The PDK used here is IHP SG13G2 with a modified .lib file: the timing, capacitance and power values were changed, while the .lef, .gds and wire RC files are unchanged. All results below are for the modified .lib, and differ from what the original PDK gives.

==> config.mk <==
export PLATFORM = ihp-sg13g2
export DESIGN_NAME = caxi4interconnect_open_trans_tracker
export DESIGN_NICKNAME = d
export VERILOG_FILES = /design/src/rtl/caxi4interconnect_open_trans_tracker.sv
export SDC_FILE = /design/constraint.sdc
export NUM_CORES = 1
export LEC_CHECK = 0
export ABC_AREA = 1
export BUFFER_PORTS_ARGS = -buffer_cell sg13g2_buf_2
export CORE_MARGIN = 20
export CORE_UTILIZATION = 40
export CTS_CLUSTER_SIZE = 6
export DETAILED_ROUTE_END_ITERATION = 8
export GPL_TIMING_DRIVEN = 1
export LIB_FILES = /design/modified/sg13g2_stdcell_typ_1p20V_25C.lib
export PLACE_DENSITY_LB_ADDON = 0.08
export REMOVE_ABC_BUFFERS = 1
export SLEW_MARGIN = 5
export SYNTH_ARGS = -nofsm -noshare
export SYNTH_HDL_FRONTEND = slang
export SYNTH_SLANG_ARGS = --single-unit
==> constraint.sdc <==
create_clock -name sysClk -period 2.7 [get_ports sysClk]
set_input_delay 0.405 -clock sysClk [delete_from_list [all_inputs] [get_ports sysClk]]
set_output_delay 0.405 -clock sysClk [all_outputs]
set_load 0.02 [all_outputs]
==> src/rtl/caxi4interconnect_open_trans_tracker.sv <==
// Per-master outstanding-transaction tracker: one slot per active AXI ID thread.
// Optional sticky protocol-error flag is built only when TRACKER_ERR_CHECK_EN is defined.
module caxi4interconnect_open_trans_tracker #(
    parameter int NUM_THREADS       = 2,
    parameter int NUM_THREADS_WIDTH = 1,
    parameter int MASTERID_WIDTH    = 4,
    parameter int NUM_SLAVES_WIDTH  = 2,
    parameter int OPEN_TRANS_MAX    = 3,
    parameter int OPEN_TRANS_WIDTH  = 2
) (
    input  logic                        sysClk,
    input  logic                        sysReset,
    input  logic [MASTERID_WIDTH-1:0]   currTransID,
    output logic                        threadAvail,
    output logic                        threadValid,
    output logic [OPEN_TRANS_WIDTH-1:0] threadCount,
    output logic [NUM_SLAVES_WIDTH-1:0] threadSlaveID,
    input  logic                        openTransInc,
    input  logic [MASTERID_WIDTH-1:0]   incTransID,
    input  logic [NUM_SLAVES_WIDTH-1:0] incSlaveID,
    input  logic                        openTransDec,
    input  logic [MASTERID_WIDTH-1:0]   decTransID,
    output logic                        trackErr
);

    localparam logic [OPEN_TRANS_WIDTH-1:0] MAX_CNT = OPEN_TRANS_WIDTH'(OPEN_TRANS_MAX);
    localparam logic [OPEN_TRANS_WIDTH-1:0] ONE_CNT = OPEN_TRANS_WIDTH'(1);

    logic [NUM_THREADS-1:0]      r_open;
    logic [MASTERID_WIDTH-1:0]   r_id    [NUM_THREADS];
    logic [NUM_SLAVES_WIDTH-1:0] r_slave [NUM_THREADS];
    logic [OPEN_TRANS_WIDTH-1:0] r_count [NUM_THREADS];

    logic                         w_lookHit;
    logic [NUM_THREADS_WIDTH-1:0] w_lookIdx;
    logic                         w_incHit;
    logic [NUM_THREADS_WIDTH-1:0] w_incIdx;
    logic                         w_decHit;
    logic [NUM_THREADS_WIDTH-1:0] w_decIdx;
    logic                         w_freeAny;
    logic [NUM_THREADS_WIDTH-1:0] w_freeIdx;
    logic                         w_incOp;
    logic                         w_decOp;
    logic                         w_sameSlot;
    logic                         w_alloc;

    // Descending scans so the lowest matching/free index is the one left standing.
    always_comb begin
        w_lookHit = 1'b0;
        w_lookIdx = '0;
        w_incHit  = 1'b0;
        w_incIdx  = '0;
        w_decHit  = 1'b0;
        w_decIdx  = '0;
        w_freeAny = 1'b0;
        w_freeIdx = '0;
        for (int i = NUM_THREADS - 1; i >= 0; i--) begin
            if (r_open[i] && (r_id[i] == currTransID)) begin
                w_lookHit = 1'b1;
                w_lookIdx = NUM_THREADS_WIDTH'(i);
            end
            if (r_open[i] && (r_id[i] == incTransID)) begin
                w_incHit = 1'b1;
                w_incIdx = NUM_THREADS_WIDTH'(i);
            end
            if (r_open[i] && (r_id[i] == decTransID)) begin
                w_decHit = 1'b1;
                w_decIdx = NUM_THREADS_WIDTH'(i);
            end
            if (!r_open[i]) begin
                w_freeAny = 1'b1;
                w_freeIdx = NUM_THREADS_WIDTH'(i);
            end
        end
    end

    assign w_incOp    = openTransInc && w_incHit;
    assign w_decOp    = openTransDec && w_decHit;
    assign w_sameSlot = w_incOp && w_decOp && (w_incIdx == w_decIdx);
    assign w_alloc    = openTransInc && !w_incHit && w_freeAny;

    assign threadAvail   = |(~r_open);
    assign threadValid   = w_lookHit;
    assign threadCount   = w_lookHit ? r_count[w_lookIdx] : '0;
    assign threadSlaveID = w_lookHit ? r_slave[w_lookIdx] : '0;

    // Allocation only ever targets a slot that was FREE before the edge, never one being freed now.
    always_ff @(posedge sysClk or negedge sysReset) begin
        if (!sysReset) begin
            r_open <= '0;
            for (int i = 0; i < NUM_THREADS; i++) begin
                r_id[i]    <= '0;
                r_slave[i] <= '0;
                r_count[i] <= '0;
            end
        end else begin
            for (int i = 0; i < NUM_THREADS; i++) begin
                if (w_sameSlot && (w_incIdx == NUM_THREADS_WIDTH'(i))) begin
                    r_count[i] <= r_count[i];
                end else if (w_incOp && (w_incIdx == NUM_THREADS_WIDTH'(i))) begin
                    if (r_count[i] != MAX_CNT) begin
                        r_count[i] <= r_count[i] + ONE_CNT;
                    end
                end else if (w_decOp && (w_decIdx == NUM_THREADS_WIDTH'(i))) begin
                    if (r_count[i] == ONE_CNT) begin
                        r_open[i]  <= 1'b0;
                        r_id[i]    <= '0;
                        r_slave[i] <= '0;
                        r_count[i] <= '0;
                    end else begin
                        r_count[i] <= r_count[i] - ONE_CNT;
                    end
                end else if (w_alloc && (w_freeIdx == NUM_THREADS_WIDTH'(i))) begin
                    r_open[i]  <= 1'b1;
                    r_id[i]    <= incTransID;
                    r_slave[i] <= incSlaveID;
                    r_count[i] <= ONE_CNT;
                end
            end
        end
    end

`ifdef TRACKER_ERR_CHECK_EN
    logic w_errNow;
    logic r_trackErr;

    // Dropped inc, unmatched dec, or saturating inc (a same-slot inc/dec pair is exempt).
    assign w_errNow = (openTransInc && !w_incHit && !w_freeAny)
                   || (openTransDec && !w_decHit)
                   || (w_incOp && !w_sameSlot && (r_count[w_incIdx] == MAX_CNT));

    always_ff @(posedge sysClk or negedge sysReset) begin
        if (!sysReset) begin
            r_trackErr <= 1'b0;
        end else if (w_errNow) begin
            r_trackErr <= 1'b1;
        end
    end

    assign trackErr = r_trackErr;
`else
    assign trackErr = 1'b0;
`endif

endmodule

==> ihp-sg13g2_excerpts/config.mk <==
# Some lines of ihp-sg13g2/config.mk
# The design's config.mk overrides what is set with ?=.
export DONT_USE_CELLS += \
sg13g2_lgcp_1 \
sg13g2_sighold \
sg13g2_slgcp_1 \
sg13g2_dfrbp_2
export IO_PLACER_V ?= Metal2
export IO_PLACER_H ?= Metal3
export MIN_ROUTING_LAYER    ?= Metal2
export MAX_ROUTING_LAYER    ?= Metal5
==> ihp-sg13g2_excerpts/tech.lef <==
# Some lines of ihp-sg13g2/lef/sg13g2_tech.lef
LAYER Metal1
  TYPE ROUTING ;
  DIRECTION HORIZONTAL ;
  PITCH 0.42 ;
  WIDTH 0.16 ;
END Metal1
LAYER Metal2
  TYPE ROUTING ;
  DIRECTION VERTICAL ;
  PITCH 0.48 ;
  WIDTH 0.20 ;
END Metal2
LAYER Metal3
  TYPE ROUTING ;
  DIRECTION HORIZONTAL ;
  PITCH 0.42 ;
  WIDTH 0.20 ;
END Metal3
LAYER Metal4
  TYPE ROUTING ;
  DIRECTION VERTICAL ;
  PITCH 0.48 ;
  WIDTH 0.20 ;
END Metal4
LAYER Metal5
  TYPE ROUTING ;
  DIRECTION HORIZONTAL ;
  PITCH 0.42 ;
  WIDTH 0.20 ;
END Metal5
# Some lines of ihp-sg13g2/lef/sg13g2_stdcell.lef
SITE CoreSite
  CLASS CORE ;
  SIZE 0.48 BY 3.78 ;
END CoreSite
==> ihp-sg13g2_excerpts/setRC.tcl <==
# Some lines of ihp-sg13g2/setRC.tcl
# kohm/um and pF/um, for estimates until the routed wires are extracted.
set_layer_rc -layer Metal2 -resistance 2.53519E-03 -capacitance 1.69121E-04
set_layer_rc -layer Metal3 -resistance 1.54329E-03 -capacitance 1.82832E-04
set_layer_rc -layer Metal4 -resistance 6.31424E-04 -capacitance 1.66454E-04
set_layer_rc -layer Metal5 -resistance 6.84051E-04 -capacitance 8.57431E-05
set_wire_rc -signal -resistance 2.07259E-03 -capacitance 1.73072E-04
set_wire_rc -clock -resistance 2.48603E-03 -capacitance 1.44812E-04
==> ihp-sg13g2_excerpts/modified/cells.lib <==
/* modified .lib: these are not the original PDK's values */
/* Excerpt of the modified library that the flow read. It holds, for a selection of cell families,
   the type with the most instances after synthesis (run 1). Some cells of the worst setup path
   after synthesis (run 1) are included. Some of that path's arcs have their delay table, with only
   the index points near the path's slews and loads. Of an arc's conditions, only those that set its
   delay on the path are kept. The other tables are samples, cut to their first index points. Other
   cells, attributes and tables are omitted. */
/* /design/modified/sg13g2_stdcell_typ_1p20V_25C.lib (modified) */
library (sg13g2_stdcell_typ_1p20V_25C) {
  delay_model : table_lookup;
  capacitive_load_unit (1,pf);
  leakage_power_unit : "1pW";
  time_unit : "1ns";
  voltage_unit : "1V";
  input_threshold_pct_fall : 50;
  input_threshold_pct_rise : 50;
  nom_voltage : 1.2;
  output_threshold_pct_fall : 50;
  output_threshold_pct_rise : 50;
  slew_lower_threshold_pct_fall : 20;
  slew_lower_threshold_pct_rise : 20;
  slew_upper_threshold_pct_fall : 80;
  slew_upper_threshold_pct_rise : 80;
  power_lut_template (POWER_7x7ds1) {
    variable_1 : input_transition_time;
    variable_2 : total_output_net_capacitance;
  }
  lu_table_template (TIMING_DELAY_7x7ds1) {
    variable_1 : input_net_transition;
    variable_2 : total_output_net_capacitance;
  }
  power_lut_template (passive_POWER_7x1ds1) {
    variable_1 : input_transition_time;
  }
  cell (sg13g2_a221oi_1) {
    area : 14.5152;
    cell_leakage_power : 176.799;
    pin (Y) {
      direction : "output";
      function : "!((A1*A2)+(B1*B2)+C1)";
      timing () {
        related_pin : "A1";
        timing_sense : negative_unate;
        timing_type : combinational;
        cell_rise (TIMING_DELAY_7x7ds1) {
          index_1 ("0.0186, 0.0966, 0.174");
          index_2 ("0.001, 0.0234");
          values ( \
            "0.163389, 0.470246", \
            "0.20676, 0.516834", \
            "0.236861, 0.551952" \
          );
        }
      }
    }
    pin (A1) {
      direction : "input";
      capacitance : 0.00264023;
    }
    pin (A2) {
      direction : "input";
      capacitance : 0.0026722;
    }
    pin (B1) {
      direction : "input";
      capacitance : 0.00260283;
    }
    pin (B2) {
      direction : "input";
      capacitance : 0.00268833;
    }
    pin (C1) {
      direction : "input";
      capacitance : 0.00254175;
    }
  }
  cell (sg13g2_and2_2) {
    area : 10.8864;
    cell_leakage_power : 182.978;
    pin (X) {
      direction : "output";
      function : "(A*B)";
      timing () {
        related_pin : "A";
        timing_sense : positive_unate;
        timing_type : combinational;
        cell_rise (TIMING_DELAY_7x7ds1) {
          index_1 ("0.0186, 0.0966, 0.174");
          index_2 ("0.001, 0.0468, 0.078");
          values ( \
            "0.097676, 0.190289, 0.24266", \
            "0.140946, 0.234561, 0.28693", \
            "0.171916, 0.267796, 0.320297" \
          );
        }
      }
    }
    pin (A) {
      direction : "input";
      capacitance : 0.00225939;
    }
    pin (B) {
      direction : "input";
      capacitance : 0.00227237;
    }
  }
  cell (sg13g2_buf_8) {
    area : 23.5872;
    cell_leakage_power : 616.494;
    pin (X) {
      direction : "output";
      function : "A";
      timing () {
        related_pin : "A";
        timing_sense : positive_unate;
        timing_type : combinational;
        cell_rise (TIMING_DELAY_7x7ds1) {
          index_1 ("0.0186, 0.0966, 0.174");
          index_2 ("0.001, 0.1872");
          values ( \
            "0.084923, 0.195641", \
            "0.142391, 0.254896", \
            "0.17978, 0.295269" \
          );
        }
      }
    }
    pin (A) {
      direction : "input";
      capacitance : 0.0099363;
    }
  }
  cell (sg13g2_dfrbpq_1) {
    area : 48.9888;
    cell_leakage_power : 617.724;
    pin (Q) {
      direction : "output";
      function : "IQ";
      timing () {
        related_pin : "CLK";
        timing_sense : non_unate;
        timing_type : rising_edge;
        cell_rise (TIMING_DELAY_7x7ds1) {
          index_1 ("0.0186, 0.0966");
          index_2 ("0.001, 0.0234");
          values ( \
            "0.259478, 0.367783", \
            "0.321846, 0.431105" \
          );
        }
      }
    }
    pin (CLK) {
      direction : "input";
      capacitance : 0.00240962;
      internal_power () {
        rise_power (passive_POWER_7x1ds1) {
          index_1 ("0.0186, 0.0966, 0.174");
          values ( \
            "0.00673855, 0.0065029, 0.00651901" \
          );
        }
      }
    }
    pin (D) {
      direction : "input";
      capacitance : 0.00123507;
    }
    pin (RESET_B) {
      direction : "input";
      capacitance : 0.00442539;
    }
    ff (IQ,IQN) {
      clear : "RESET_B'";
      clocked_on : "CLK";
      next_state : "D";
    }
  }
  cell (sg13g2_inv_1) {
    area : 5.4432;
    cell_leakage_power : 74.3438;
    pin (Y) {
      direction : "output";
      function : "!(A)";
      timing () {
        related_pin : "A";
        timing_sense : negative_unate;
        timing_type : combinational;
        cell_rise (TIMING_DELAY_7x7ds1) {
          index_1 ("0.0186, 0.0966, 0.174");
          index_2 ("0.001, 0.0234");
          values ( \
            "0.024472, 0.101027", \
            "0.0474017, 0.151581", \
            "0.0588566, 0.191626" \
          );
        }
      }
    }
    pin (A) {
      direction : "input";
      capacitance : 0.00246601;
    }
  }
  cell (sg13g2_nand2_1) {
    area : 7.2576;
    cell_leakage_power : 62.5591;
    pin (Y) {
      direction : "output";
      function : "!(A*B)";
      timing () {
        related_pin : "A";
        timing_sense : negative_unate;
        timing_type : combinational;
        cell_rise (TIMING_DELAY_7x7ds1) {
          index_1 ("0.0186, 0.0966");
          index_2 ("0.001, 0.0234");
          values ( \
            "0.0299878, 0.114656", \
            "0.0576914, 0.170957" \
          );
        }
      }
      internal_power () {
        related_pin : "B";
        rise_power (POWER_7x7ds1) {
          index_1 ("0.0186, 0.0966, 0.174");
          index_2 ("0.001, 0.0234, 0.039");
          values ( \
            "0.00117007, 0.00125857, 0.00124377", \
            "0.00107857, 0.00117692, 0.00118003", \
            "0.00114835, 0.00113993, 0.00116218" \
          );
        }
      }
    }
    pin (A) {
      direction : "input";
      capacitance : 0.00352083;
    }
    pin (B) {
      direction : "input";
      capacitance : 0.00363331;
    }
  }
  cell (sg13g2_nand3_1) {
    area : 9.072;
    pin (Y) {
      direction : "output";
      function : "!(A*B*C)";
      timing () {
        related_pin : "C";
        timing_sense : negative_unate;
        timing_type : combinational;
        cell_fall (TIMING_DELAY_7x7ds1) {
          index_1 ("0.0966, 0.174, 0.3294");
          index_2 ("0.001, 0.0234");
          values ( \
            "0.109419, 0.295367", \
            "0.131853, 0.330242", \
            "0.162689, 0.389966" \
          );
        }
      }
    }
    pin (A) {
      direction : "input";
      capacitance : 0.00351332;
    }
    pin (B) {
      direction : "input";
      capacitance : 0.00367158;
    }
    pin (C) {
      direction : "input";
      capacitance : 0.00363459;
    }
  }
  cell (sg13g2_nor2_1) {
    area : 7.2576;
    cell_leakage_power : 67.168;
    pin (Y) {
      direction : "output";
      function : "!(A+B)";
      internal_power () {
        related_pin : "B";
        rise_power (POWER_7x7ds1) {
          index_1 ("0.0186, 0.0966, 0.174");
          index_2 ("0.001, 0.0234, 0.039");
          values ( \
            "0.0013741, 0.00163111, 0.00163265", \
            "0.00132278, 0.0014753, 0.00149715", \
            "0.00141757, 0.00146169, 0.0014734" \
          );
        }
      }
    }
    pin (A) {
      direction : "input";
      capacitance : 0.00258458;
    }
    pin (B) {
      direction : "input";
      capacitance : 0.0024812;
    }
  }
  cell (sg13g2_nor2b_1) {
    area : 9.072;
    pin (Y) {
      direction : "output";
      function : "!(A+!B_N)";
      timing () {
        related_pin : "B_N";
        timing_sense : positive_unate;
        timing_type : combinational;
        cell_fall (TIMING_DELAY_7x7ds1) {
          index_1 ("0.174, 0.3294");
          index_2 ("0.001, 0.0234");
          values ( \
            "0.136795, 0.204739", \
            "0.171573, 0.242695" \
          );
        }
      }
    }
    pin (A) {
      direction : "input";
      capacitance : 0.00248496;
    }
    pin (B_N) {
      direction : "input";
      capacitance : 0.00192604;
    }
  }
  cell (sg13g2_nor3_1) {
    area : 9.072;
    pin (Y) {
      direction : "output";
      function : "!(A+B+C)";
      timing () {
        related_pin : "C";
        timing_sense : negative_unate;
        timing_type : combinational;
        cell_rise (TIMING_DELAY_7x7ds1) {
          index_1 ("0.0186, 0.0966");
          index_2 ("0.001, 0.0234");
          values ( \
            "0.0665137, 0.309643", \
            "0.0967129, 0.345237" \
          );
        }
      }
    }
    pin (A) {
      direction : "input";
      capacitance : 0.00255933;
    }
    pin (B) {
      direction : "input";
      capacitance : 0.00256892;
    }
    pin (C) {
      direction : "input";
      capacitance : 0.00246395;
    }
  }
  cell (sg13g2_o21ai_1) {
    area : 9.072;
    cell_leakage_power : 131.706;
    pin (Y) {
      direction : "output";
      function : "!((A1+A2)*B1)";
      timing () {
        related_pin : "B1";
        timing_sense : negative_unate;
        timing_type : combinational;
        when : "(!A1 * A2)";
        cell_fall (TIMING_DELAY_7x7ds1) {
          index_1 ("0.0186, 0.0966, 0.174");
          index_2 ("0.001, 0.0234, 0.039");
          values ( \
            "0.0320591, 0.131692, 0.199169", \
            "0.0538846, 0.17315, 0.241643", \
            "0.0654743, 0.208591, 0.28173" \
          );
        }
      }
    }
    pin (A1) {
      direction : "input";
      capacitance : 0.00401214;
    }
    pin (A2) {
      direction : "input";
      capacitance : 0.00397531;
    }
    pin (B1) {
      direction : "input";
      capacitance : 0.00381946;
    }
  }
  cell (sg13g2_or2_1) {
    area : 9.072;
    cell_leakage_power : 136.725;
    pin (X) {
      direction : "output";
      function : "(A+B)";
      timing () {
        related_pin : "A";
        timing_sense : positive_unate;
        timing_type : combinational;
        cell_rise (TIMING_DELAY_7x7ds1) {
          index_1 ("0.0186, 0.0966");
          index_2 ("0.001, 0.0234, 0.039");
          values ( \
            "0.059185, 0.128458, 0.174063", \
            "0.0982069, 0.168029, 0.21369" \
          );
        }
      }
    }
    pin (A) {
      direction : "input";
      capacitance : 0.00271563;
    }
    pin (B) {
      direction : "input";
      capacitance : 0.00252683;
    }
  }
  cell (sg13g2_tielo) {
    area : 7.2576;
    cell_leakage_power : 46.2784;
    pin (L_LO) {
      direction : "output";
      function : "0";
    }
  }
  cell (sg13g2_xor2_1) {
    area : 14.5152;
    cell_leakage_power : 269.833;
    pin (X) {
      direction : "output";
      function : "(A^B)";
      timing () {
        related_pin : "B";
        timing_sense : positive_unate;
        timing_type : combinational;
        when : "!A";
        cell_fall (TIMING_DELAY_7x7ds1) {
          index_1 ("0.0186, 0.0966");
          index_2 ("0.001, 0.0234, 0.039");
          values ( \
            "0.143307, 0.251121, 0.313409", \
            "0.198555, 0.308925, 0.371746" \
          );
        }
      }
    }
    pin (A) {
      direction : "input";
      capacitance : 0.00494093;
    }
    pin (B) {
      direction : "input";
      capacitance : 0.00441662;
    }
  }
}
Results with the modified .lib:
* Word level (Yosys, flattened, before mapping)
Cells that the tools add are included.
** Operators by class
- Reduce and logical (&&, ||, !) cells :: 30
- Eq/ne operators :: 15
- Multiplexer cells :: 48
- Order comparisons :: 1
- Add/subtract/negate cells :: 4
- Bitwise gates (word level) :: 9
** Operators by type and width (number)
- 2-to-1 mux 2 bit :: 24
- == test 4 bit :: 6
- 2-to-1 mux 4 bit :: 6
- logical AND 1 bit :: 20
- 2-to-1 mux 1 bit :: 18
- inequality test 2 x 1 -> 1 bit, second input constant :: 4
- AND reduction 4 bit :: 2
- NOT 1 bit :: 7
- AND reduction 3 bit :: 2
- nonzero test 3 bit :: 2
- adder 2 x 1 -> 2 bit, second input constant :: 2
- == test 2 x 1 -> 1 bit, second input constant :: 2
- inequality test 2 bit, second input constant :: 2
- nonzero test 2 bit :: 2
- subtractor 2 x 1 -> 2 bit, second input constant :: 2
- greater-or-equal comparator 2 bit, second input constant :: 1
- NOT 1 -> 2 bit :: 1
- NOT 2 bit :: 1
- OR reduction 2 bit :: 1
- == test 1 bit :: 1
- zero test 1 bit :: 1
** Word-level totals
- Logic and storage cells :: 115
- Register bits after elaboration :: 18
- Output and inout port bits :: 7

* Logic depth before layout (Yosys ltp)
Gate-level depths: netlist (run 1).
- Depth in word-level cells :: 11
- Depth in mapped cells :: 15
- Mapped depth without buffers :: 15

* Least setup slack after synthesis (run 1)
No wires, ideal clock.
- Path type :: input -> output
- Start point :: in currTransID[3]
- End point :: out threadCount[0]
- Path slack :: 954 ps
- Data arrival time :: 1341 ps
- Stages :: 6
- Path through :: xor2_1 nor3_1 nand3_1 nor2b_1 nand2_1 o21ai_1
** Between the ends
- Longest elaborated chain between the ends :: 9
- Elaborated cells between the ends (all ways) :: 12
- Those cells by class :: eq/ne (2); mux (7); bitwise (1); reduce/logical (2)
** RTL lines
- start, declared :: RTL line 13 : input logic [MASTERID_WIDTH-1:0] currTransID,
- == test 4 bit :: RTL line 58 : if (r_open[i] && (r_id[i] == currTransID)) begin
- logical AND 1 bit :: RTL line 58
- 2-to-1 mux 1 bit (2 in series) :: RTL line 58
- NOT 1 -> 2 bit (not written as such) :: RTL line 84 : assign threadCount = w_lookHit ? r_count[w_lookIdx] : '0;
- 2-to-1 mux 2 bit (not written as such) (3 in series) :: RTL line 84
- 2-to-1 mux 2 bit (*) :: RTL line 84
- end, declared :: RTL line 16 : output logic [OPEN_TRANS_WIDTH-1:0] threadCount,
Mark *: on every way between the ends. The rest lies on a longest branch, timed or not. The select of a mux whose other input is x is not followed.

* Worst setup path in the final report (run 1)
- Start point :: reg r_id[5] (netlist bit)
- End point :: out threadCount[0]
** Between the ends
- Longest elaborated chain between the ends :: 8
- Elaborated cells between the ends (all ways) :: 9
- Those cells by class :: eq/ne (1); mux (6); bitwise (1); reduce/logical (1)
** RTL lines
- start, declared :: RTL line 30 : logic [MASTERID_WIDTH-1:0] r_id [NUM_THREADS];
- start signal, assigned by index :: RTL line 115 : r_id[i] <= incTransID;
- == test 4 bit (*) :: RTL line 58
- logical AND 1 bit (*) :: RTL line 58
- 2-to-1 mux 1 bit :: RTL line 58
- NOT 1 -> 2 bit (not written as such) :: RTL line 84
- 2-to-1 mux 2 bit (not written as such) (3 in series) :: RTL line 84
- 2-to-1 mux 2 bit (*) :: RTL line 84
Marked as above.

* The excerpt's cells in the synthesized netlist (run 1)
** Instances and area
- nor2_1 :: number 51, area of all instances 370.1 µm²
- inv_1 :: number 33, area of all instances 179.6 µm²
- nand2_1 :: number 28, area of all instances 203.2 µm²
- o21ai_1 :: number 21, area of all instances 190.5 µm²
- dfrbpq_1 :: number 18, area of all instances 881.8 µm²
- nor3_1 :: number 15, area of all instances 136.1 µm²
- nor2b_1 :: number 8, area of all instances 72.6 µm²
- xor2_1 :: number 4, area of all instances 58.1 µm²
- a221oi_1 :: number 2, area of all instances 29.0 µm²
- nand3_1 :: number 2, area of all instances 18.1 µm²
- buf_8 :: number 1, area of all instances 23.6 µm²
- and2_2 :: number 1, area of all instances 10.9 µm²
- or2_1 :: number 1, area of all instances 9.1 µm²
- tielo :: number 1, area of all instances 7.3 µm²
- types not in the excerpt (13) :: number 39, area of all instances 428.1 µm²
- total :: number 225, area of all instances 2618.1 µm²

* Cell delays on the worst setup path before layout (run 1)
No wires, ideal clock.
** Start of the path
- Path type :: input -> output
- Arrival at the input port :: 0.4050 ns
** Arc by arc
- xor2_1 :: arc B->X, edge in and out fall->fall, slew at the input 0.0000 ns, fanout 1, load 0.0024 pF, arc delay 0.1368 ns
- nor3_1 :: arc C->Y, edge in and out fall->rise, slew at the input 0.0785 ns, fanout 1, load 0.0038 pF, arc delay 0.1204 ns
- nand3_1 :: arc C->Y, edge in and out rise->fall, slew at the input 0.1154 ns, fanout 6, load 0.0204 pF, arc delay 0.2785 ns
- nor2b_1 :: arc B_N->Y, edge in and out fall->fall, slew at the input 0.2690 ns, fanout 4, load 0.0139 pF, arc delay 0.1982 ns
- nand2_1 :: arc A->Y, edge in and out fall->rise, slew at the input 0.0739 ns, fanout 1, load 0.0039 pF, arc delay 0.0634 ns
- o21ai_1 :: arc B1->Y, edge in and out rise->fall, slew at the input 0.0638 ns, fanout 1, load 0.0200 pF, arc delay 0.1389 ns
** At the end point
- Data arrival time :: 1.3412 ns
- Data required time :: 2.2950 ns
- Path slack :: 0.9538 ns

Results with the modified .lib:
==> flow_summary.ini, run 1 <==
[synth]
synth_compound_area_share_pct = 9.907
muxShareOfSynthArea_pct = 0
synth_simple_gate_area_share_pct = 41.03
yosysTopAreaCellShare_pct = 33.68
synth_warnings = 1
yosys-top-cells-area = dfrbpq_1 34%, nor2_1 14%, nand2_1 7.8%
synth_cells = 225
synth_top_cell_by_area = dfrbpq_1
ys_seq_area_share_pct = 33.68
ys_ff_latch = 18
synth-xor-area-share_pct = 3.326
yosys.cell_types.count = 27
synth.avg_cell_area_um2 = 11.64
syn-cell-area_mm2 = 0.002618
synth_comb_area_leader = simple AND/OR/NAND/NOR gates

[sta]
worstMarginPinSlew_ns = 0.4180
slew_headroom_pct = 83.33
setup_tns_ns = 0
timing.hold.ws_ns = 0.3567
slew_viol_final = 0
period_share_pct = 90.61
finClkSkew_ns = 0.005049
hold_viol_final = 0
setup_viol = 0
fin_crit_ns = 2.447
drv_fanout = 0
grt_setup_unrepaired = no
fmax_mhz = 408.7

[clocking]
h-tree-depth = 2
clock_sinks = 18
cts_buffers = 5
clk_pin_slew_ns = 0.06
cts_tree = built
clk_latency_ns = 0.30
postCtsHoldBufs = 0
ctsLongestPathBuffers = 2
cts-root-buf = buf_4

[floorplan]
pin_count = 25
nWellTaps = 0
die_y_um = 120.9
dieArea_mm2 = 0.01462
core_area_mm2 = 0.006096
dieWidth_um = 120.9
rows = 20
start_util_pct = 42.95

[layout]
final_layout_size_suffix_gt1_share_pct = 23.55
area_growth_syn_to_layout_pct = 11.85
fillers = 412
num_antenna_cells = 0
multi_input_area_mm2 = 0.001424
num-nets-final = 277
register_area_um2 = 881.8

[worst_setup_path]
cp-startpoint = r_id[5]$_DFFE_PN0P_
cp.depth = 7
crit_type = flop to output port
ff2ff_path_depth = 12
cp_data_required_time_ns = 2.30
end_kind = output port
crit_buf_inv = 2
worst_path_largest_cell_delay_ns = 0.44
critPathSlowestCell = nand3_1
crit_family = simple AND/OR/NAND/NOR gates
crit_chain = inv_4 > a221oi_1 > nand3_1 > nor2b_2 > nand2_1 > o21ai_1 > buf_2
cp-start-kind = flop
crit_arrival_ns = 2.04
timing.rr.start = r_id[0]$_DFFE_PN0P_
cp_max_fo = 6

[route]
antenna_left = 0
wl_um = 5522
vias = 1425
wire_per_inst_um = 21.32
vias_per_cell = 5.502
route.detailed.drc = 0
dr.pass1.iters = 4
drtIter0Drc = 93

[grt]
grt_pass1_wl_um = 8920
antenna_found_initial = 0
grt_util_all_layers_pct = 5.648
grt_pass1_vias = 1490
grt_max_degree = 9
gr-total-overflow = 0

[power]
combPwrFrac_pct = 45.1
switching_share_pct = 46.47
power_frac_seq_pct = 43.7
ir_drop_mv = 2.598
powerDensity_mw_per_mm2 = 326.8
total_leakage_power_uw = 0.1695
finalPower_uw = 957.1
internal-power_uw = 512.2
clkPwrFrac_pct = 11.2
power.switching_uw = 444.8

[worst_hold_path]
hold_class = input port to flop
holdPathStages = 3
hp-start = incSlaveID[1]

[run]
drv_cap = 0

[place]
io_buffers = 23
dp_hpwl_um = 4551
gp_congestion = 0.4739

[run_status]
outcome = complete, no violations
## per-stage QoR
stage | cells | util, % | setup WS [ns] | cell area (um^2)
global route | 259 | 48.04 | 0.001691 | 2928
finish | 259 | 48.04 | 0.2534 | 2928
floorplan | 223 | - | 0.9538 | 2587
global placement | 250 | 46.34 | 0.4839 | 2825
CTS | 257 | 47.71 | 0.1681 | 2908
detailed placement | 250 | 46.34 | 0.4846 | 2825
## tightest hold or removal path: stages
cell and delay [ns]:
buf_2 0.10, nand2_1 0.06, o21ai_1 0.04
## state kept, by name (all words and copies together), names as in the netlist
register  count
r_slave       4
r_id          8
r_count       4
r_open        2
## logic make-up after synthesis
family	after synthesis
compound gates	27
xor+xnor	6
buf+inv	47
flops	18
other cells	1
simple gates	126
## per-layer routing
metal	vias to the layer above	GRT usage, %	routed length, um
Metal2	633	12.70	2681
Metal4	0	0	65
Metal3	12	10.16	2775
Metal1	780	-	-
Metal5	-	0	0
## final timing paths
path                       slack (ns)                endpoint
max                              0.25          threadCount[0]
min                              0.36  r_slave[3]$_DFFE_PN0P_
max reg2reg                      0.70     r_id[2]$_DFFE_PN0P_
min reg2reg                      0.48  r_slave[3]$_DFFE_PN0P_
max in group asynchronous        1.72  r_slave[3]$_DFFE_PN0P_
min in group asynchronous        0.51  r_count[0]$_DFFE_PN0P_
## cell type report
cell class | instances | area share [%]
flip-flops and latches | 18 | 30.11
clock buffers | 5 | 2.478
tie cells | 1 | 0.2478
multi-input cells | 159 | 48.64
clock inverters | 2 | 0.3717
inverters | 45 | 9.480
repair buffers | 29 | 8.674
## power by group through the flow
stage	Sequential [uW]	Combinational [uW]	Clock, uW
finish	418	432	107
CTS	419	430	112
global route	433	497	125
floorplan	387	313	0
global placement	424	431	0
detailed placement	423	428	0
## layout by cell type (no fill, tap or decap), types with 6 or more instances in the layout
| master | instances |
|---|---|
| buf_2 | 24 |
| dfrbpq_1 | 18 |
| inv_1 | 35 |
| inv_2 | 9 |
| nand2_1 | 28 |
| nand2_2 | 6 |
| nor2_1 | 51 |
| nor2b_1 | 7 |
| nor3_1 | 15 |
| o21ai_1 | 21 |
## cell usage after synthesis, drive strengths merged
master  count
a21oi       2
a221oi      2
a22oi       2
and2        1
buf         2
dfrbpq     18
inv        45
nand2      34
nand3       2
nand4       1
nor2       56
nor2b      10
nor3       19
nor4        2
o21ai      21
or2         1
tielo       1
xnor2       2
xor2        4
## timing repair
| action | CTS | global route |
|---|---|---|
| setup buffers | 0 | 2 |
| endpoints found under the setup margin | 0 | 4 |
| gates resized for setup | 0 | 1 |
(Power assumes the default switching activity.)
==> run 2: changes to the inputs <==
--- a/config.mk
+++ b/config.mk
@@ -8,13 +8,14 @@
 export ABC_AREA = 1
 export BUFFER_PORTS_ARGS = -buffer_cell sg13g2_buf_2
 export CORE_MARGIN = 20
-export CORE_UTILIZATION = 40
+export CORE_UTILIZATION = 55
 export CTS_CLUSTER_SIZE = 6
 export DETAILED_ROUTE_END_ITERATION = 8
 export GPL_TIMING_DRIVEN = 1
 export LIB_FILES = /design/modified/sg13g2_stdcell_typ_1p20V_25C.lib
-export PLACE_DENSITY_LB_ADDON = 0.08
+export PLACE_DENSITY = 0.78
 export REMOVE_ABC_BUFFERS = 1
+export SKIP_LAST_GASP = 1
 export SLEW_MARGIN = 5
 export SYNTH_ARGS = -nofsm -noshare
 export SYNTH_HDL_FRONTEND = slang
Results with the modified .lib:
==> flow_summary.ini, run 2 (same netlist as run 1, synthesis figures left out) <==
[route]
vias = 1405
route.detailed.drc = 0
wl_um = 5126
wire_per_inst_um = 19.95
antenna_left = 0
drtIter0Drc = 103
dr.pass1.iters = 4
vias_per_cell = 5.467

[sta]
setup_tns_ns = 0
finClkSkew_ns = 0.01827
worstMarginPinSlew_ns = 0.4196
setup_slack_ns = 0.2461
drv_fanout = 0
slew_viol_final = 0
fin_crit_ns = 2.454
slew_headroom_pct = 83.26
hold_viol_final = 0
period_share_pct = 90.88
fmax_mhz = 407.5
grt_setup_unrepaired = no
setup_viol = 0

[floorplan]
dieWidth_um = 109.0
dieArea_mm2 = 0.01188
start_util_pct = 59.36
nWellTaps = 0
die_y_um = 109.0
rows = 17
core_area_mm2 = 0.004411
pin_count = 25

[place]
io_buffers = 23
gp_congestion = 0.4995
dp_hpwl_um = 4189
pre_cts_ws_ns = 0.5661

[layout]
area_growth_syn_to_layout_pct = 10.05
layout_common_cells = 51 x nor2_1, 35 x inv_1, 28 x nand2_1, 28 x buf_2, 21 x o21ai_1
largest_registers = r_id: 8 flops, r_count: 4 flops, r_slave: 4 flops
final_layout_size_suffix_gt1_share_pct = 22.96
fin_util_pct = 65.32
final_common_cell = nor2_1
largest_reg_flops = 8
num-nets-final = 275
top_register = r_id
num_antenna_cells = 0

[grt]
grt_max_degree = 8
grt_util_all_layers_pct = 6.363
gr-total-overflow = 0
grt_pass1_wl_um = 8431
grt_pass1_vias = 1403
antenna_found_initial = 0

[run_status]
outcome = complete, no violations

[worst_setup_path]
cp_data_required_time_ns = 2.30
end_kind = output port
crit_arrival_ns = 2.05
timing.rr.end = r_slave[0]$_DFFE_PN0P_
rrSetupSlack_ns = 0.67
timing.rr.start = r_id[5]$_DFFE_PN0P_
ff2ff_path_depth = 13
crit_type = flop to output port
cp_max_fo = 6
cp-start-kind = flop

[worst_hold_path]
hp-start = incSlaveID[0]
min_to = r_slave[2]$_DFFE_PN0P_
holdPathStages = 3
hold_class = input port to flop

[clocking]
clock_sinks = 18
postCtsSetupRepairBufs = 0
cts_buffers = 5
postCtsHoldBufs = 0
clk_latency_ns = 0.31
cts_tree = built
cts_resized = 0
ctsLongestPathBuffers = 2
clk_pin_slew_ns = 0.08
cts-root-buf = buf_2
h-tree-depth = 2

[power]
powerDensity_mw_per_mm2 = 319.4
ir_drop_mv = 2.359
total_leakage_power_uw = 0.09121

[run]
drv_cap = 0
==> run 2: cell types whose count changed in the layout (fill, tap and decap cells not counted), sizes merged <==
cell and delta:
buf -2
==> run 2: area by class of cell <==
cell class	instances	area (um^2)
clock buffers	5	45.36
clock inverters	2	10.89
fillers	267	1530
inverters	45	277.6
multi-input cells	159	1421
flip-flops and latches	18	881.8
tie cells	1	7.258
repair buffers	27	237.7
==> run 2: worst max-delay path: stages, from the launching register on <==
cell	delay, ns
dfrbpq_1	0.44
inv_4	0.07
a221oi_1	0.25
nand3_1	0.43
nor2b_1	0.24
nand2_1	0.08
o21ai_1	0.07
buf_2	0.17
==> run 2: power breakdown <==
group,internal (uW),switching (uW)
logic,140,290
clock network,25.2,55.5
registers,323,86.5
total,488,432
==> run 2: routing by layer <==
layer,wire [um],GRT usage (%),vias up
Metal5,0,0,-
Metal4,149,0,0
Metal3,2401,10.14,27
Metal2,2575,16.05,611
Metal1,-,-,767
==> run 2: worst max path at each step <==
stage,start,endpoint,depth (start not counted)
after floorplan,currTransID[3],threadCount[0],6
after global placement,currTransID[3],threadCount[0],8
after detailed placement,currTransID[0],threadCount[1],8
after CTS,r_id[3]$_DFFE_PN0P_,threadCount[1],9
after global routing,r_id[3]$_DFFE_PN0P_,threadCount[1],9
final,r_id[5]$_DFFE_PN0P_,threadCount[1],7
==> run 2: metrics by stage <==
stage	instance area (um^2)	cells	hold WS, ns	total power, uW
2_1_floorplan	2587	223	0.4295	700.1
3_3_place_gp	2825	250	0.4570	833.1
3_5_place_dp	2825	250	0.4530	843.1
4_1_cts	2881	257	0.3345	923.7
5_1_grt	2881	257	0.3228	1010
6_report	2881	257	0.3478	920.2
==> run 3: changes to the inputs <==
--- a/config.mk
+++ b/config.mk
@@ -7,6 +7,7 @@
 export LEC_CHECK = 0
 export ABC_AREA = 1
 export BUFFER_PORTS_ARGS = -buffer_cell sg13g2_buf_2
+export CAP_MARGIN = 20
 export CORE_MARGIN = 20
 export CORE_UTILIZATION = 55
 export CTS_CLUSTER_SIZE = 6
==> constraint.sdc (replaced) <==
create_clock -name sysClk -period 3 [get_ports sysClk]
set_input_delay 0.45 -clock sysClk [delete_from_list [all_inputs] [get_ports sysClk]]
set_output_delay 0.45 -clock sysClk [all_outputs]
set_load 0.02 [all_outputs]
Results with the modified .lib:
==> flow_summary.ini, run 3 (same netlist as run 1, synthesis figures left out) <==
[run_status]
outcome = complete, no violations

[clocking]
cts-root-buf = buf_2
clk_latency_ns = 0.33
cts_tree = built
cts_resized = 0
postCtsHoldBufs = 0
h-tree-depth = 2
cts_buffers = 5
clk_pin_slew_ns = 0.09
postCtsSetupRepairBufs = 0
ctsLongestPathBuffers = 2
clock_sinks = 18

[layout]
final_layout_size_suffix_gt1_share_pct = 23.05
largest_reg_flops = 8
num_antenna_cells = 0
num-nets-final = 274
layout_common_cells = 51 x nor2_1, 35 x inv_1, 28 x nand2_1, 28 x buf_2, 21 x o21ai_1
top_register = r_id
largest_registers = r_id: 8 flops, r_count: 4 flops, r_slave: 4 flops
fin_util_pct = 65.16
final_common_cell = nor2_1
multi_input_area_mm2 = 0.001421
register_area_um2 = 881.8
fillers = 256
area_growth_syn_to_layout_pct = 9.771

[power]
total_leakage_power_uw = 0.09301
internal-power_uw = 438.0
powerDensity_mw_per_mm2 = 287.1
power_frac_seq_pct = 44.5
ir_drop_mv = 1.720
finalPower_uw = 825.2
combPwrFrac_pct = 46.3
clkPwrFrac_pct = 9.2
power.switching_uw = 387.1
switching_share_pct = 46.91

[sta]
finClkSkew_ns = 0.01402
worstMarginPinSlew_ns = 0.4421
drv_fanout = 0
slew_headroom_pct = 82.37
hold_viol_final = 0
setup_tns_ns = 0
fmax_mhz = 410.1
fin_crit_ns = 2.439
grt_setup_unrepaired = no
slew_viol_final = 0
setup_viol = 0
period_share_pct = 81.29

[floorplan]
nWellTaps = 0
dieWidth_um = 109.0
start_util_pct = 59.36
die_y_um = 109.0
pin_count = 25
rows = 17
core_area_mm2 = 0.004411
dieArea_mm2 = 0.01188

[worst_setup_path]
cp-start-kind = flop
end_kind = output port
cp_max_fo = 4
crit_arrival_ns = 1.99
crit_type = flop to output port
cp_data_required_time_ns = 2.55

[route]
drtIter0Drc = 77
vias = 1367
wl_um = 4995
antenna_left = 0
route.detailed.drc = 0
wl_metal4_um = 141
metal3_length_um = 2350
dr.pass1.iters = 4
vias_per_cell = 5.340
drt-metal2-wl_um = 2503
wire_per_inst_um = 19.51

[grt]
gr-total-overflow = 0
grt_pass1_vias = 1410
grt_max_degree = 9
grt_pass1_wl_um = 8236
antenna_found_initial = 0
grt_util_all_layers_pct = 6.252

[place]
dp_hpwl_um = 4082
io_buffers = 23
gp_congestion = 0.4993

[run]
drv_cap = 0

[worst_hold_path]
hold_class = input port to flop
[run 3: power groups by stage]
stage	Combinational (uW)	Sequential [uW]	Clock [uW]
floorplan	282	348	0
global placement	375	373	0
detailed placement	380	372	0
CTS	383	367	76.6
global route	439	377	86.3
finish	382	368	75.7
[run 3: worst paths after layout]
kind,slack (ns),startpoint,endpoint,cells past startpoint
max,0.56,r_id[3]$_DFFE_PN0P_,threadSlaveID[1],9
min,0.36,incSlaveID[0],r_slave[2]$_DFFE_PN0P_,3
max reg2reg,1.00,r_id[7]$_DFFE_PN0P_,r_count[2]$_DFFE_PN0P_,11
min reg2reg,0.48,r_slave[2]$_DFFE_PN0P_,r_slave[2]$_DFFE_PN0P_,2
max in group asynchronous,2.06,sysReset,r_count[3]$_DFFE_PN0P_,2
min in group asynchronous,0.51,sysReset,r_id[0]$_DFFE_PN0P_,1
[run 3: critical path, stage by stage, from the launching register on]
cell      delay [ns]
dfrbpq_1        0.44
inv_2           0.08
nand2_1         0.06
o21ai_1         0.05
a221oi_1        0.14
nand4_1         0.22
nor2b_1         0.25
nand2_1         0.13
o21ai_1         0.07
buf_2           0.22
[run 3: metal layers]
layer	global-route usage [%]	part of all wire, %
Metal2	15.33	50
Metal5	0	0
Metal4	0	2.8
Metal3	10.29	47
[run 3: stage by stage]
stage / setup slack [ns] / cell area (um^2) / hold WS [ns] / instances
2_1_floorplan: 1.164 / 2587 / 0.4295 / 223
3_3_place_gp: 0.8150 / 2818 / 0.4504 / 249
4_1_cts: 0.5461 / 2874 / 0.3567 / 256
5_1_grt: 0.2471 / 2874 / 0.3353 / 256
6_report: 0.5614 / 2874 / 0.3633 / 256
3_5_place_dp: 0.7903 / 2818 / 0.4520 / 249
[run 3: layout make-up]
cell class | count | share of cell area, %
Tie cell | 1 | 0.2525
Inverter | 45 | 9.659
Sequential cell | 18 | 30.68
Multi-Input combinational cell | 159 | 49.43
Clock inverter | 2 | 0.3788
Clock buffer | 5 | 1.578
Timing Repair Buffer | 26 | 8.018
